--- src/rtl/cpu_pkg.sv ---
// Shared CPU definitions for the fetch sequencer: opcodes, stack micro-op selects and FSM states.
package cpu_pkg;

    localparam logic [4:0] OP_NOP     = 5'd0;
    localparam logic [4:0] OP_PUSH    = 5'd8;
    localparam logic [4:0] OP_POP     = 5'd9;
    localparam logic [4:0] OP_LDD     = 5'd10;
    localparam logic [4:0] OP_POP_INJ = 5'd11;
    localparam logic [4:0] OP_CALL    = 5'd20;
    localparam logic [4:0] OP_RET     = 5'd21;
    localparam logic [4:0] OP_RTI     = 5'd22;

    localparam logic [1:0] PUSH_NONE  = 2'd0;
    localparam logic [1:0] PUSH_PC_HI = 2'd1;
    localparam logic [1:0] PUSH_PC_LO = 2'd2;
    localparam logic [1:0] PUSH_FLAGS = 2'd3;

    typedef enum logic [3:0] {
        IDLE,
        INT_HI,
        INT_LO,
        INT_JMP,
        CALL_HI,
        CALL_LO,
        CALL_JMP,
        RTI_FLG,
        POP_HI,
        POP_LO,
        CAP_HI,
        CAP_LO,
        HAZ
    } seq_state_e;

    // Builds a micro-op word carrying only the opcode field; register fields are left zero.
    function automatic logic [15:0] micro_op(input logic [4:0] op);
        return {op, 11'd0};
    endfunction

endpackage

--- src/rtl/load_use_detect.sv ---
// Load-use hazard comparator between the last issued word and the word now being fetched.
module load_use_detect
    import cpu_pkg::*;
(
    input  logic [4:0] last_op,
    input  logic [2:0] last_src,
    input  logic [2:0] last_dst,
    input  logic [2:0] cur_src,
    input  logic [2:0] cur_dst,
    output logic       hazard
);

    // LDD writes its dst field, POP writes its src field; reading that register next cycle needs a bubble.
    always_comb begin
        hazard = 1'b0;
        if (last_op == OP_LDD) begin
            hazard = (last_dst == cur_src) || (last_dst == cur_dst);
        end else if (last_op == OP_POP) begin
            hazard = (last_src == cur_src) || (last_src == cur_dst);
        end
    end

endmodule

--- src/rtl/fetch_sequencer.sv ---
// Fetch-stage sequencer: injects stack micro-ops for interrupts, CALL, RET and RTI,
// and inserts a single bubble on load-use hazards.
module fetch_sequencer
    import cpu_pkg::*;
#(
    parameter int              PC_W     = 32,
    parameter logic [PC_W-1:0] RESET_PC = PC_W'(32'h0000_001F)
) (
    input  logic            clk,
    input  logic            rst,
    input  logic            load_enable,
    input  logic            fetch_valid,
    input  logic [15:0]     instr,
    input  logic            interrupt,
    input  logic [PC_W-1:0] pc_in,
    input  logic [15:0]     call_target,
    input  logic [15:0]     pop_data,
    output logic            stall,
    output logic            inject_valid,
    output logic [15:0]     inject_instr,
    output logic [1:0]      push_sel,
    output logic [15:0]     push_data,
    output logic            pc_load,
    output logic [PC_W-1:0] pc_load_value,
    output logic            busy
);

    seq_state_e      state_q, state_d;
    logic            int_pending_q, int_pending_d;
    logic            int_prev_q, int_prev_d;
    logic [PC_W-1:0] pc_latch_q, pc_latch_d;
    logic [15:0]     hi_latch_q, hi_latch_d;
    logic [10:0]     last_q, last_d;

    logic            int_edge;
    logic            hazard;
    logic            issue_valid;
    logic [15:0]     issue_word;
    logic [31:0]     pc_ext;
    logic [4:0]      cur_op;
    logic            unused_instr_bits;

    assign int_edge          = interrupt & ~int_prev_q;
    assign pc_ext            = 32'(pc_latch_q);
    assign cur_op            = instr[15:11];
    assign unused_instr_bits = ^instr[4:0];

    load_use_detect u_load_use_detect (
        .last_op  (last_q[10:6]),
        .last_src (last_q[5:3]),
        .last_dst (last_q[2:0]),
        .cur_src  (instr[10:8]),
        .cur_dst  (instr[7:5]),
        .hazard   (hazard)
    );

    // State and latch registers; reset aborts any sequence in flight without finishing it.
    always_ff @(posedge clk or posedge rst) begin
        if (rst) begin
            state_q       <= IDLE;
            int_pending_q <= 1'b0;
            int_prev_q    <= 1'b0;
            pc_latch_q    <= '0;
            hi_latch_q    <= '0;
            last_q        <= '0;
        end else begin
            state_q       <= state_d;
            int_pending_q <= int_pending_d;
            int_prev_q    <= int_prev_d;
            pc_latch_q    <= pc_latch_d;
            hi_latch_q    <= hi_latch_d;
            last_q        <= last_d;
        end
    end

    // Next-state and output decode; a new interrupt edge is remembered until IDLE can service it.
    always_comb begin
        state_d       = state_q;
        int_pending_d = int_pending_q | int_edge;
        int_prev_d    = interrupt;
        pc_latch_d    = pc_latch_q;
        hi_latch_d    = hi_latch_q;
        issue_valid   = 1'b0;
        issue_word    = '0;
        stall         = 1'b0;
        inject_valid  = 1'b0;
        inject_instr  = '0;
        push_sel      = PUSH_NONE;
        push_data     = '0;
        pc_load       = 1'b0;
        pc_load_value = '0;
        busy          = (state_q != IDLE);

        if (load_enable) begin
            state_d = IDLE;
            busy    = 1'b0;
        end else begin
            case (state_q)
                IDLE: begin
                    if (int_pending_q || int_edge) begin
                        state_d       = INT_HI;
                        int_pending_d = 1'b0;
                        pc_latch_d    = pc_in;
                        stall         = fetch_valid;
                    end else if (fetch_valid && cur_op == OP_CALL) begin
                        state_d    = CALL_HI;
                        pc_latch_d = pc_in;
                        stall      = 1'b1;
                    end else if (fetch_valid && cur_op == OP_RTI) begin
                        state_d = RTI_FLG;
                        stall   = 1'b1;
                    end else if (fetch_valid && cur_op == OP_RET) begin
                        state_d = POP_HI;
                        stall   = 1'b1;
                    end else if (fetch_valid && hazard) begin
                        state_d = HAZ;
                        stall   = 1'b1;
                    end else if (fetch_valid) begin
                        issue_valid = 1'b1;
                        issue_word  = instr;
                    end
                end
                INT_HI, CALL_HI: begin
                    state_d      = (state_q == INT_HI) ? INT_LO : CALL_LO;
                    stall        = 1'b1;
                    inject_valid = 1'b1;
                    inject_instr = micro_op(OP_PUSH);
                    push_sel     = PUSH_PC_HI;
                    push_data    = pc_ext[31:16];
                end
                INT_LO, CALL_LO: begin
                    state_d      = (state_q == INT_LO) ? INT_JMP : CALL_JMP;
                    stall        = 1'b1;
                    inject_valid = 1'b1;
                    inject_instr = micro_op(OP_PUSH);
                    push_sel     = PUSH_PC_LO;
                    push_data    = pc_ext[15:0];
                end
                INT_JMP: begin
                    state_d       = IDLE;
                    stall         = 1'b1;
                    pc_load       = 1'b1;
                    pc_load_value = '0;
                end
                CALL_JMP: begin
                    state_d       = IDLE;
                    stall         = 1'b1;
                    pc_load       = 1'b1;
                    pc_load_value = PC_W'(call_target);
                end
                RTI_FLG: begin
                    state_d      = POP_HI;
                    stall        = 1'b1;
                    inject_valid = 1'b1;
                    inject_instr = micro_op(OP_POP_INJ);
                    push_sel     = PUSH_FLAGS;
                end
                POP_HI, POP_LO: begin
                    state_d      = (state_q == POP_HI) ? POP_LO : CAP_HI;
                    stall        = 1'b1;
                    inject_valid = 1'b1;
                    inject_instr = micro_op(OP_POP_INJ);
                end
                CAP_HI: begin
                    state_d    = CAP_LO;
                    stall      = 1'b1;
                    hi_latch_d = pop_data;
                end
                CAP_LO: begin
                    state_d       = IDLE;
                    stall         = 1'b1;
                    pc_load       = 1'b1;
                    pc_load_value = PC_W'({hi_latch_q, pop_data});
                end
                HAZ: begin
                    state_d      = IDLE;
                    stall        = 1'b1;
                    inject_valid = 1'b1;
                    inject_instr = micro_op(OP_NOP);
                end
                default: begin
                    state_d = IDLE;
                end
            endcase
        end

        if (inject_valid) begin
            issue_valid = 1'b1;
            issue_word  = inject_instr;
        end

        if (load_enable) begin
            last_d = '0;
        end else if (issue_valid) begin
            last_d = issue_word[15:5];
        end else begin
            last_d = last_q;
        end

        if (rst) begin
            stall         = 1'b0;
            inject_valid  = 1'b0;
            inject_instr  = '0;
            push_sel      = PUSH_NONE;
            push_data     = '0;
            busy          = 1'b0;
            pc_load       = 1'b1;
            pc_load_value = RESET_PC;
        end
    end

endmodule

--- config.mk ---
export PLATFORM = ihp-sg13g2
export DESIGN_NAME = fetch_sequencer
export DESIGN_NICKNAME = d
export VERILOG_FILES = /design/src/rtl/cpu_pkg.sv /design/src/rtl/load_use_detect.sv /design/src/rtl/fetch_sequencer.sv
export SDC_FILE = /design/constraint.sdc
export NUM_CORES = 1
export LEC_CHECK = 0
export ABC_AREA = 1
export BUFFER_PORTS_ARGS = -buffer_cell sg13g2_buf_4
export CAP_MARGIN = 20
export CORE_ASPECT_RATIO = 1.1
export CORE_MARGIN = 25
export CORE_UTILIZATION = 45
export DETAILED_ROUTE_END_ITERATION = 10
export PLACE_DENSITY = 0.74
export SETUP_SLACK_MARGIN = 0.05
export SLEW_MARGIN = 20
export SYNTH_ARGS = -nofsm -noshare
export SYNTH_HDL_FRONTEND = slang
export SYNTH_SLANG_ARGS = --single-unit
--- constraint.sdc ---
create_clock -name clk -period 2.9 [get_ports clk]
set_input_delay 0.29 -clock clk [delete_from_list [all_inputs] [get_ports clk]]
set_output_delay 0.29 -clock clk [all_outputs]
set_load 0.05 [all_outputs]
After elaboration in Yosys (flattened, before gate mapping)

Cells that the tools add are included.

Register bits: 65
Bits of input ports: 85
Output and inout bits: 70
Logic and storage cells: 117

Eq/ne operators: 22
Multiplexer cells: 64
Bitwise gates (word level): 4
Reduce and logical (&&, ||, !) cells: 21

Operator list:

| kind                                                             | count |
|---|---|
| 16-bit two-way mux                                               | 11 |
| 32-bit two-way mux                                               | 4 |
| 32-bit one-hot mux with 2 select lines                           | 1 |
| 16-bit one-hot mux with 2 select lines                           | 1 |
| 15-bit one-hot mux with 2 select lines                           | 1 |
| 1-bit two-way mux                                                | 29 |
| 4-bit two-way mux                                                | 6 |
| 4-bit one-hot mux with 6 select lines                            | 1 |
| 11-bit two-way mux                                               | 2 |
| 4-bit == test (second input constant)                            | 5 |
| 4-bit by 3-bit == test with 1-bit output (second input constant) | 4 |
| 5-bit == test (second input constant)                            | 3 |
| 15-bit two-way mux                                               | 1 |
| 3-bit == test                                                    | 4 |
| 12-bit OR reduction                                              | 1 |
| 5-bit by 4-bit == test with 1-bit output (second input constant) | 2 |
| 4-bit by 2-bit == test with 1-bit output (second input constant) | 2 |
| 8-bit OR reduction                                               | 1 |
| 7-bit != test (second input constant)                            | 1 |
| 2-bit two-way mux                                                | 3 |
| 3-bit two-way mux                                                | 2 |
| 2-bit one-hot mux with 3 select lines                            | 1 |
| 2-bit OR reduction                                               | 3 |
| 3-bit OR reduction                                               | 2 |
| other kinds (13)                                                 | 20 |

Logic depth before layout (Yosys ltp)

Gate-level depths: netlist of the first run.

Depth in word-level cells: 15
Gate-level depth with buffers: 10
Gate-level depth less buffers: 10

Hierarchy

Synthesis of the first run repeated with hierarchy kept, for this count alone.

Cell total of the unflattened synthesis: 493
Area, all modules: 6,991.5 µm²

Modules (own cells, without submodules):

| module          | times used | cells each | area an instance (µm²) | seq. area each (µm²) |
|---|---|---|---|---|
| fetch_sequencer | 1          | 468        | 6,701.1                | 3,184.3 |
| load_use_detect | 1          | 25         | 290.3                  | 0.0 |

Worst setup path after synthesis of the first run

OpenSTA, ideal clock, no wires.

Path kind: input to output
Start point: in rst
End point: out inject_instr[12]
Arrival time: 2.557 ns
Required time: 2.610 ns
Setup slack: 0.053 ns
Stages on the path: 6
Path buffers: 3
Cells stage by stage: inv_1 > nand2_1 > buf_1 > buf_1 > nor2_1 > buf_1

Longest elaborated chain between the ends: 1

RTL lines:

| element            | RTL line               | RTL |
|---|---|---|
| start: declaration | fetch_sequencer.sv:10  | `input logic rst,` |
| 16-bit two-way mux | fetch_sequencer.sv:200 | `if (rst) begin` |
| end: declaration   | fetch_sequencer.sv:20  | `output logic [15:0] inject_instr,` |

No other way between the ends.

Worst setup path in the final report of the first run

Start point: reg state_q[2]
End point: out push_data[5]

Longest elaborated chain between the ends: 5
Elaborated cells on any way between the ends: 9
Those cells by class: eq/ne (4); mux (3); reduce/logical (2)

RTL lines:

| element                                                                | RTL line               | RTL |
|---|---|---|
| start: declaration                                                     | fetch_sequencer.sv:28  | `seq_state_e state_q, state_d;` |
| start signal: assignment                                               | fetch_sequencer.sv:67  | `state_q <= state_d;` |
| 4-bit by 2-bit == test with 1-bit output, or another cell as far along | fetch_sequencer.sv:98  | `case (state_q)` |
| 2-bit OR reduction                                                     | fetch_sequencer.sv:98  |  |
| 16-bit one-hot mux with 2 select lines *                               | fetch_sequencer.sv:98  |  |
| 16-bit two-way mux *                                                   | fetch_sequencer.sv:94  | `if (load_enable) begin` |
| 16-bit two-way mux *                                                   | fetch_sequencer.sv:200 |  |
| end: declaration                                                       | fetch_sequencer.sv:22  | `output logic [15:0] push_data,` |

Every way passes the cells marked *; elsewhere a longest branch is shown, timed or not.

==> impl_metrics.yaml, run 1 <==
critical_path:
  slowest_stage: "buf_1"
  critPathRequiredTime_ns: 2.61
  critical_path.top_delay_family: "buffers and inverters"
  cpPeakStageDelay_ns: 0.22
  cpMostUsedCell: "nor2_1"
  path_max_fanout: 8
  ff2ff_setup_slack_ns: 1.27
  worstSetupPathDepth: 11
  cp-start-kind: "register"
  path_class: "register to output port"
  worstReg2RegStart: "state_q[3]"
  end_kind: "output port"
  r2r_cells: 10
  worst-path-buf-inv: 5
  critPathLaunch: "state_q[2]"
  path_cells: "inv_2, nor2_1, nand2_1, nor2_1, nor2b_2, inv_2, buf_1, buf_1, a22oi_1, nor2_1, buf_4"
  cp.arrival_ns: 1.77
  reg2reg_to: "pc_ext[2]"
synthesis:
  synthesis.instances: 418
  yosys-top-cells-area: "dfrbpq_1, mux2_1, a22oi_1"
  synth_compound_area_frac: 0.110
  synth_xor_area_frac: 0.0264
  yosysUniqueCellTypes: 25
  synthFlopType: "dfrbpq_1"
  synth_comb_area_leader: "simple AND/OR/NAND/NOR gates"
  synth_seq_area_share: 0.482
  synth_top_area_frac: 0.482
  ys_warn_count: 1
  syn_avg_cell_area_um2: 15.8
  ys_ff_latch: 65
  yosys.area.top_type: "dfrbpq_1"
  synthTopCellsByCount: "dfrbpq_1, nand2_1, nor2_1"
  synthSimpleGateAreaFrac: 0.197
  muxShareOfSynthArea: 0.0880
  syn_area_um2: 6600
  yosysMostFrequentCell: "dfrbpq_1"
clock_network:
  cts_setup_buffers: 0
  postCtsHoldBufs: 0
  htreeDepth: 4
  cts_root_buf: "buf_4"
  cts_resized: 0
  cts_buffers: 17
  clk_latency_ns: 0.33
  clk_path_buf_depth: 2
  tritoncts: "done"
  path_clk_slew_ns: 0.03
  cts_num_sinks: 65
timing:
  finalClockSkew_ns: 0.00459
  slew_headroom: 0.896
  rsz0062_at_grt: "false"
  drv_fanout: 1
  setup_viol: 0
  worst_pin_slew_ns: 0.262
  fmax_ghz: 0.486
  period_share: 0.709
  report.final.slew_viol_count: 0
  fin_crit_ns: 2.06
  finalSetupTns_ns: 0
  worst_slack_ns: 0.843
  hold_slack_ns: 0.0519
  hold_viol_final: 0
power:
  ir_worst_vdd_uv: 5750
  comb_power_share: 0.300
  netSwitchingFraction: 0.271
  p_clk_frac: 0.189
  p_per_area_nw_per_um2: 406
  p_total_mw: 3.67
  p_sw_mw: 0.996
  power.internal_mw: 2.67
  seq_power_share: 0.511
  power_leakage_nw: 396
floorplanning:
  die_h_um: 177
  dieArea_um2: 29300
  rows: 33
  dieWidth_um: 165
  nWellTaps: 0
  io_pins: 155
  core_area_um2: 14300
  initial_utilization: 0.461
global_route:
  grt_pass1_wl_um: 24700
  grt_pass1_vias: 3545
  grt_start_max_net_pins: 17
  antenna_found_initial: 0
  grt_usage: 0.0765
  grt_overflow_total: 0
worst_hold_path:
  min_from: "interrupt"
  holdPathStages: 1
  min_delay_worst_endpoint: "int_prev_q"
  hold_class: "input pin to register"
placement:
  placed_area_um2: 8560
  portBuffers: 136
  pre_cts_slack_ns: 1.15
  place_congestion: 0.547
  dp_hpwl_um: 13800
  dp.cells: 571
finish:
  syn_to_final_growth_pct: 36.9
  final_cell_count_no_fill: 603
  n_fill_cell: 765
  fin_nets: 675
  n_antenna_cell: 0
  layout-drive-gt1-share: 0.280
  fin_area_um2: 9030
  fin_util: 0.631
detailed_routing:
  drc: 0
  drt_first_pass_iters: 4
  drt-vias-per-instance: 5.52
  ant_nets: 0
  drtIter0Drc: 156
  wirelength_um: 16400
  vias: 3327
  wire_per_inst_um: 27.1
outcome:
  violations: "max-fanout violations"
  outcome: "finished with violations"
run:
  cap_violations: 0
-- metal layers --
metal / share of wire / track usage / wire (µm) / vias to the layer above
Metal2: 0.55 / 0.200 / 9020 / 1498
Metal1: - / - / - / 1784
Metal4: 0.012 / 0 / 190 / 0
Metal5: 0 / 0 / 0 / -
Metal3: 0.44 / 0.115 / 7150 / 45
-- state kept, by name, summed over array words and instances (netlist names) --
| register | cells |
|---|---|
| pc_ext | 32 |
| last_q | 11 |
| state_q | 4 |
| int_prev_q | 1 |
| hi_latch_q | 16 |
| int_pending_q | 1 |
-- layout by cell type, fill, tap and decap left out, drive strengths merged --
cell    count
o21ai      27
a21o        1
nand3      27
dfrbpq     65
nand2b      2
nand2      47
inv        56
a22oi      32
tielo      13
xnor2      12
nand4       1
nor3       23
a21oi      13
nor2       53
mux2       32
buf       193
nor2b       6
-- how the worst max path moves through the flow --
stage                                    to
after floorplan            inject_instr[12]
after global placement         push_data[5]
after detailed placement  pc_load_value[23]
after CTS                      push_data[6]
after global routing           push_data[1]
final                          push_data[5]
-- logic make-up (layout without fill, tap and decap cells) --
kind of cell	count (synthesis)	after routing
AND/OR/NAND/NOR	159	159
buffers and inverters	76	249
AO/OA/AOI/OAI	73	73
flip-flops	65	65
multiplexers	32	32
XOR/XNOR	12	12
other	1	13
-- layout make-up --
type	instances	area, µm²	area share
Clock inverter	15	81.6	0.00904
Inverter	41	234	0.0259
Multi-Input combinational cell	276	2780	0.308
Clock buffer	17	392	0.0434
Timing Repair Buffer	176	2260	0.251
Tie cell	13	94.3	0.0104
Sequential cell	65	3180	0.352
-- power by group through the flow --
stage	combinational, mW	sequential (mW)	clock (mW)
floorplan	0.866	1.85	0
global placement	1.07	1.88	0
global route	1.20	1.90	0.757
detailed placement	1.10	1.89	0
finish	1.10	1.87	0.693
CTS	1.10	1.88	0.708
-- worst register-to-register path: stages (launching register included) --
cell and delay (ns):
dfrbpq_1 0.21, nor2_2 0.11, inv_1 0.06, nor2_2 0.09, inv_2 0.05, nor2_2 0.10
inv_2 0.06, a21o_1 0.22, buf_1 0.21, buf_1 0.22, mux2_1 0.18
No activity file was read; power rests on OpenSTA's default activity.
==> run 2, diff against run 1 <==
ABC_AREA = 0   (was 1)
PLACE_DENSITY = 0.77   (was 0.74)
clock period = 1.7 ns   (was 2.9 ns; I/O delays follow)
==> run 2 against run 1 <==
Effect of this change:
- sequential share of layout area down 3.1 points
- largest power group unchanged
- combinational power up 120%
- critical endpoint unchanged
- power up 86%
- highest routed layer unchanged
- the flow still finishes with violations (max-fanout violations)
==> impl_metrics.yaml, run 2 <==
power:
  power_leakage_nw: 373
  ir_worst_vdd_uv: 8700
  p_per_area_nw_per_um2: 688
clock_network:
  cts_root_buf: "buf_4"
  path_clk_slew_ns: 0.03
  clk_path_buf_depth: 2
  tritoncts: "done"
  htreeDepth: 4
  cts_num_sinks: 65
  cts_buffers: 17
  clk_latency_ns: 0.33
synthesis:
  yosys-top-cells-area: "dfrbpq_1, mux2_1, nor2_1"
  synth_top_area_frac: 0.485
  ys_ff_latch: 65
  yosysMostFrequentCell: "dfrbpq_1"
  syn_area_um2: 6570
  synthesis.instances: 376
  yosysUniqueCellTypes: 31
  yosys.area.top_type: "dfrbpq_1"
  synth_seq_area_share: 0.485
  synthTopCellsByCount: "dfrbpq_1, mux2_1, nor2_1"
  syn_avg_cell_area_um2: 17.5
  ys_warn_count: 1
  synthFlopType: "dfrbpq_1"
finish:
  fin_nets: 668
  syn_to_final_growth_pct: 51.1
  largest_reg_flops: 32
  layout_common_cells: "buf_4, dfrbpq_1, mux2_1"
  n_antenna_cell: 0
  layout-drive-gt1-share: 0.347
  final_common_cell: "buf_4"
  fin_util: 0.693
  multi_input_area_um2: 3080
  ff_latch_area_um2: 3190
  n_fill_cell: 645
global_route:
  grt_start_max_net_pins: 17
  grt_overflow_total: 0
  grt_pass1_vias: 3447
  grt_usage: 0.0787
  antenna_found_initial: 0
  grt_pass1_wl_um: 25000
placement:
  dp_hpwl_um: 13800
  place_congestion: 0.586
  portBuffers: 136
floorplanning:
  dieWidth_um: 165
  rows: 33
  io_pins: 155
  initial_utilization: 0.459
  dieArea_um2: 29200
  nWellTaps: 0
  core_area_um2: 14300
  die_h_um: 177
timing:
  period_share: 0.959
  hold_viol_final: 0
  fin_crit_ns: 1.63
  hold_slack_ns: 0.0273
  worst_pin_slew_ns: 0.359
  drv_fanout: 1
  finalClockSkew_ns: 0.00422
  finalSetupTns_ns: 0
  rsz0062_at_grt: "true"
  setup_viol: 0
  fmax_ghz: 0.614
  slew_headroom: 0.857
  report.final.slew_viol_count: 0
worst_hold_path:
  hold_class: "input pin to register"
critical_path:
  path_max_fanout: 8
  path_class: "register to output port"
  end_kind: "output port"
  cp-start-kind: "register"
  critPathRequiredTime_ns: 1.53
  cp.arrival_ns: 1.46
run:
  cap_violations: 0
detailed_routing:
  wirelength_um: 17600
  drtIter0Drc: 238
  vias: 3395
  drc: 0
  drt-vias-per-instance: 5.70
  wire_per_inst_um: 29.6
  drt_first_pass_iters: 4
  ant_nets: 0
outcome:
  violations: "max-fanout violations"
  outcome: "finished with violations"
[run 2: through the flow]
step / power [mW] / instances / area [µm²] / worst slack [ns]
floorplan: 4.63 / 388 / 6660 / 0.0667
global placement: 5.19 / 534 / 8680 / 0.260
detailed placement: 5.25 / 534 / 8680 / 0.209
CTS: 6.53 / 569 / 9250 / 0.0434
global route: 7.14 / 596 / 9920 / -0.0295
finish: 6.82 / 596 / 9920 / 0.0704
[run 2: logic make-up (layout without fill, tap and decap cells)]
family | count (synthesis) | after routing | synth area share
buffers and inverters | 52 | 260 | 0.0578
AOI/OAI and AO/OA | 59 | 59 | 0.0932
xor gates and xnor gates | 14 | 14 | 0.0310
DFF | 65 | 65 | 0.485
other | 1 | 13 | 0.00111
muxes | 60 | 60 | 0.166
and+or+nand+nor | 125 | 125 | 0.166
[run 2: routing by layer]
layer,track usage,routed length (µm),part of all wire
Metal3,0.126,7690,0.44
Metal4,0,319,0.018
Metal2,0.196,9630,0.55
Metal5,0,0,0
[run 2: worst max-delay path: stages, from the launching register on]
cell	delay [ns]
dfrbpq_2	0.22
buf_8	0.09
nand2b_2	0.13
nor2_2	0.06
a21oi_1	0.05
nor2_2	0.15
buf_8	0.13
a22oi_1	0.09
nor2_2	0.10
buf_8	0.11
[run 2: layout make-up]
type / count / share of cell area
Clock buffer: 17 / 0.0395
Clock inverter: 15 / 0.00823
Inverter: 15 / 0.00878
Multi-Input combinational cell: 258 / 0.311
Sequential cell: 65 / 0.322
Tie cell: 13 / 0.00951
Timing Repair Buffer: 213 / 0.301
[run 2: timing repair]
item / in CTS / in global routing
gates resized for setup: 21 / 53
setup buffers: 2 / 9
hold buffers: 1 / 18
pin swaps: 2 / 8
hold endpoints to repair: 1 / 18
setup endpoints to repair: 48 / 51
[run 2: final timing paths]
check | startpoint | slack (ns) | cells after the start | end
setup reg to reg | state_q[1] | 0.19 | 10 | last_q[10]
hold reg to reg | last_q[9] | 0.31 | 2 | last_q[9]
setup / recovery | state_q[1] | 0.07 | 9 | push_data[5]
hold / removal | pc_in[22] | 0.03 | 2 | pc_ext[22]
max in group asynchronous | rst | 0.94 | 5 | pc_ext[10]
min in group asynchronous | rst | 0.06 | 2 | state_q[3]
[run 2: report_power, final]
part	internal (mW)	switching [mW]	total [mW]
clock	0.735	0.465	1.20
combinational	1.24	1.14	2.37
sequential	3.00	0.244	3.25
==> run 3, diff against run 2 <==
SETUP_SLACK_MARGIN = 0.2   (was 0.05)
==> run 3 against run 2 <==
Effect of this change:
- power is 4.6% higher
- core utilization grew 4.1 points
- the run still ends with max-fanout violations unresolved
- critical path type unchanged
- maximum frequency grew 3.7%
- die area is the same
- combinational power rose by 14%
- first-iteration DRC count decreased by 22%
- largest cell class is now buffers
- global-route usage rose by 0.19 points
==> impl_metrics.yaml, run 3 (synthesized netlist as in run 2, its figures left out) <==
outcome:
  outcome: "finished with violations"
  violations: "max-fanout violations"
critical_path:
  worstReg2RegStart: "state_q[0]"
  end_kind: "output port"
  cp.arrival_ns: 1.40
  r2r_cells: 7
  path_max_fanout: 6
  critPathLaunch: "state_q[1]"
  cp-start-kind: "register"
  reg2reg_to: "last_q[2]"
  ff2ff_setup_slack_ns: 0.29
  critPathRequiredTime_ns: 1.53
  path_class: "register to output port"
  crit_path_end: "pc_load_value[1]"
power:
  power.internal_mw: 5.20
  seq_power_share: 0.456
  comb_power_share: 0.376
  ir_worst_vdd_uv: 8560
  p_sw_mw: 1.93
  power_leakage_nw: 356
  p_clk_frac: 0.167
  p_per_area_nw_per_um2: 679
  netSwitchingFraction: 0.271
detailed_routing:
  wirelength_um: 18400
  wire_per_inst_um: 29.9
  drt-vias-per-instance: 5.59
  vias: 3445
  drtIter0Drc: 186
  drc: 0
  ant_nets: 0
  drt_first_pass_iters: 4
finish:
  largest_reg_flops: 32
  syn_to_final_growth_pct: 60.1
  layout-drive-gt1-share: 0.407
  fin_area_um2: 10500
  n_antenna_cell: 0
  fin_nets: 688
  layout_common_cells: "buf_4, buf_8, mux2_1"
  final_common_cell: "buf_4"
timing:
  finalSetupTns_ns: 0
  drv_fanout: 1
  fmax_ghz: 0.636
  finalClockSkew_ns: 0.00422
  worst_pin_slew_ns: 0.413
  worst_slack_ns: 0.128
  fin_crit_ns: 1.57
  setup_viol: 0
  slew_headroom: 0.835
  hold_viol_final: 0
  rsz0062_at_grt: "true"
  report.final.slew_viol_count: 0
  period_share: 0.924
clock_network:
  htreeDepth: 4
  cts_buffers: 17
  cts_root_buf: "buf_4"
  tritoncts: "done"
  clk_latency_ns: 0.33
  cts_num_sinks: 65
  clk_path_buf_depth: 2
  path_clk_slew_ns: 0.03
placement:
  dp_hpwl_um: 13600
  place_congestion: 0.580
  pre_cts_slack_ns: 0.208
  portBuffers: 136
  placed_area_um2: 8680
global_route:
  antenna_found_initial: 0
  grt_pass1_vias: 3544
  grt_overflow_total: 0
  grt_pass1_wl_um: 25800
  grt_start_max_net_pins: 17
  grt_usage: 0.0806
floorplanning:
  die_h_um: 177
  initial_utilization: 0.459
  nWellTaps: 0
  rows: 33
  io_pins: 155
  core_area_um2: 14300
  dieArea_um2: 29200
  dieWidth_um: 165
run:
  cap_violations: 0
worst_hold_path:
  hold_class: "input pin to register"
==> run 3: metal layers <==
layer / vias to the layer above / GRT usage / wire (µm)
Metal1: 1802 / - / -
Metal2: 1579 / 0.210 / 10400
Metal3: 64 / 0.122 / 7620
Metal4: 0 / 0 / 338
Metal5: - / 0 / 0
==> run 3: how the worst min path moves through the flow <==
stage / start / slack [ns] / to / cells after the start
6_report: pc_in[8] / 0.03 / pc_ext[8] / 2
5_1_grt: pc_in[6] / -0.0004 / pc_ext[6] / 2
4_1_cts: load_enable / 0.001 / state_q[1] / 2
3_5_place_dp: interrupt / 0.27 / int_prev_q / 1
3_3_place_gp: interrupt / 0.27 / int_prev_q / 1
2_1_floorplan: interrupt / 0.20 / int_prev_q / 0
==> run 3: area by class of cell <==
cell class	count	area (µm²)
tie	13	94.3
fill	607	3800
clock inverter	15	81.6
inverter	15	87.1
clock buffer	17	392
sequential	65	3200
multi-input combinational	258	3180
timing repair buffer	233	3480
==> run 3: power groups by stage <==
stage | Sequential, mW | Clock [mW] | Combinational, mW
5_1_grt | 3.31 | 1.28 | 2.88
2_1_floorplan | 3.18 | 0 | 1.45
6_report | 3.26 | 1.19 | 2.69
3_5_place_dp | 3.27 | 0 | 1.97
4_1_cts | 3.25 | 1.21 | 2.37
3_3_place_gp | 3.25 | 0 | 1.93
==> run 3: stage by stage <==
step	util	power (mW)	hold WS, ns	std cells
after floorplan	-	4.63	0.202	388
after global placement	0.607	5.18	0.270	533
after detailed placement	0.607	5.24	0.274	533
after CTS	0.692	6.84	0.00147	594
after global routing	0.735	7.47	-0.000384	616
final	0.735	7.14	0.0271	616
==> run 3: timing repair <==
item,in CTS,in global routing
endpoints found under the setup margin,53,94
setup buffers,28,22
hold buffers,1,0
gates resized for setup,87,60
pin swaps,24,38
hold endpoints to repair,1,0
==> run 3: worst max-delay path, cell delays in order, from the launching register on <==
cell	delay, ns
dfrbpq_2	0.22
nor2b_2	0.13
and3_2	0.18
buf_8	0.10
buf_16	0.07
a22oi_1	0.07
o21ai_1	0.13
buf_4	0.17
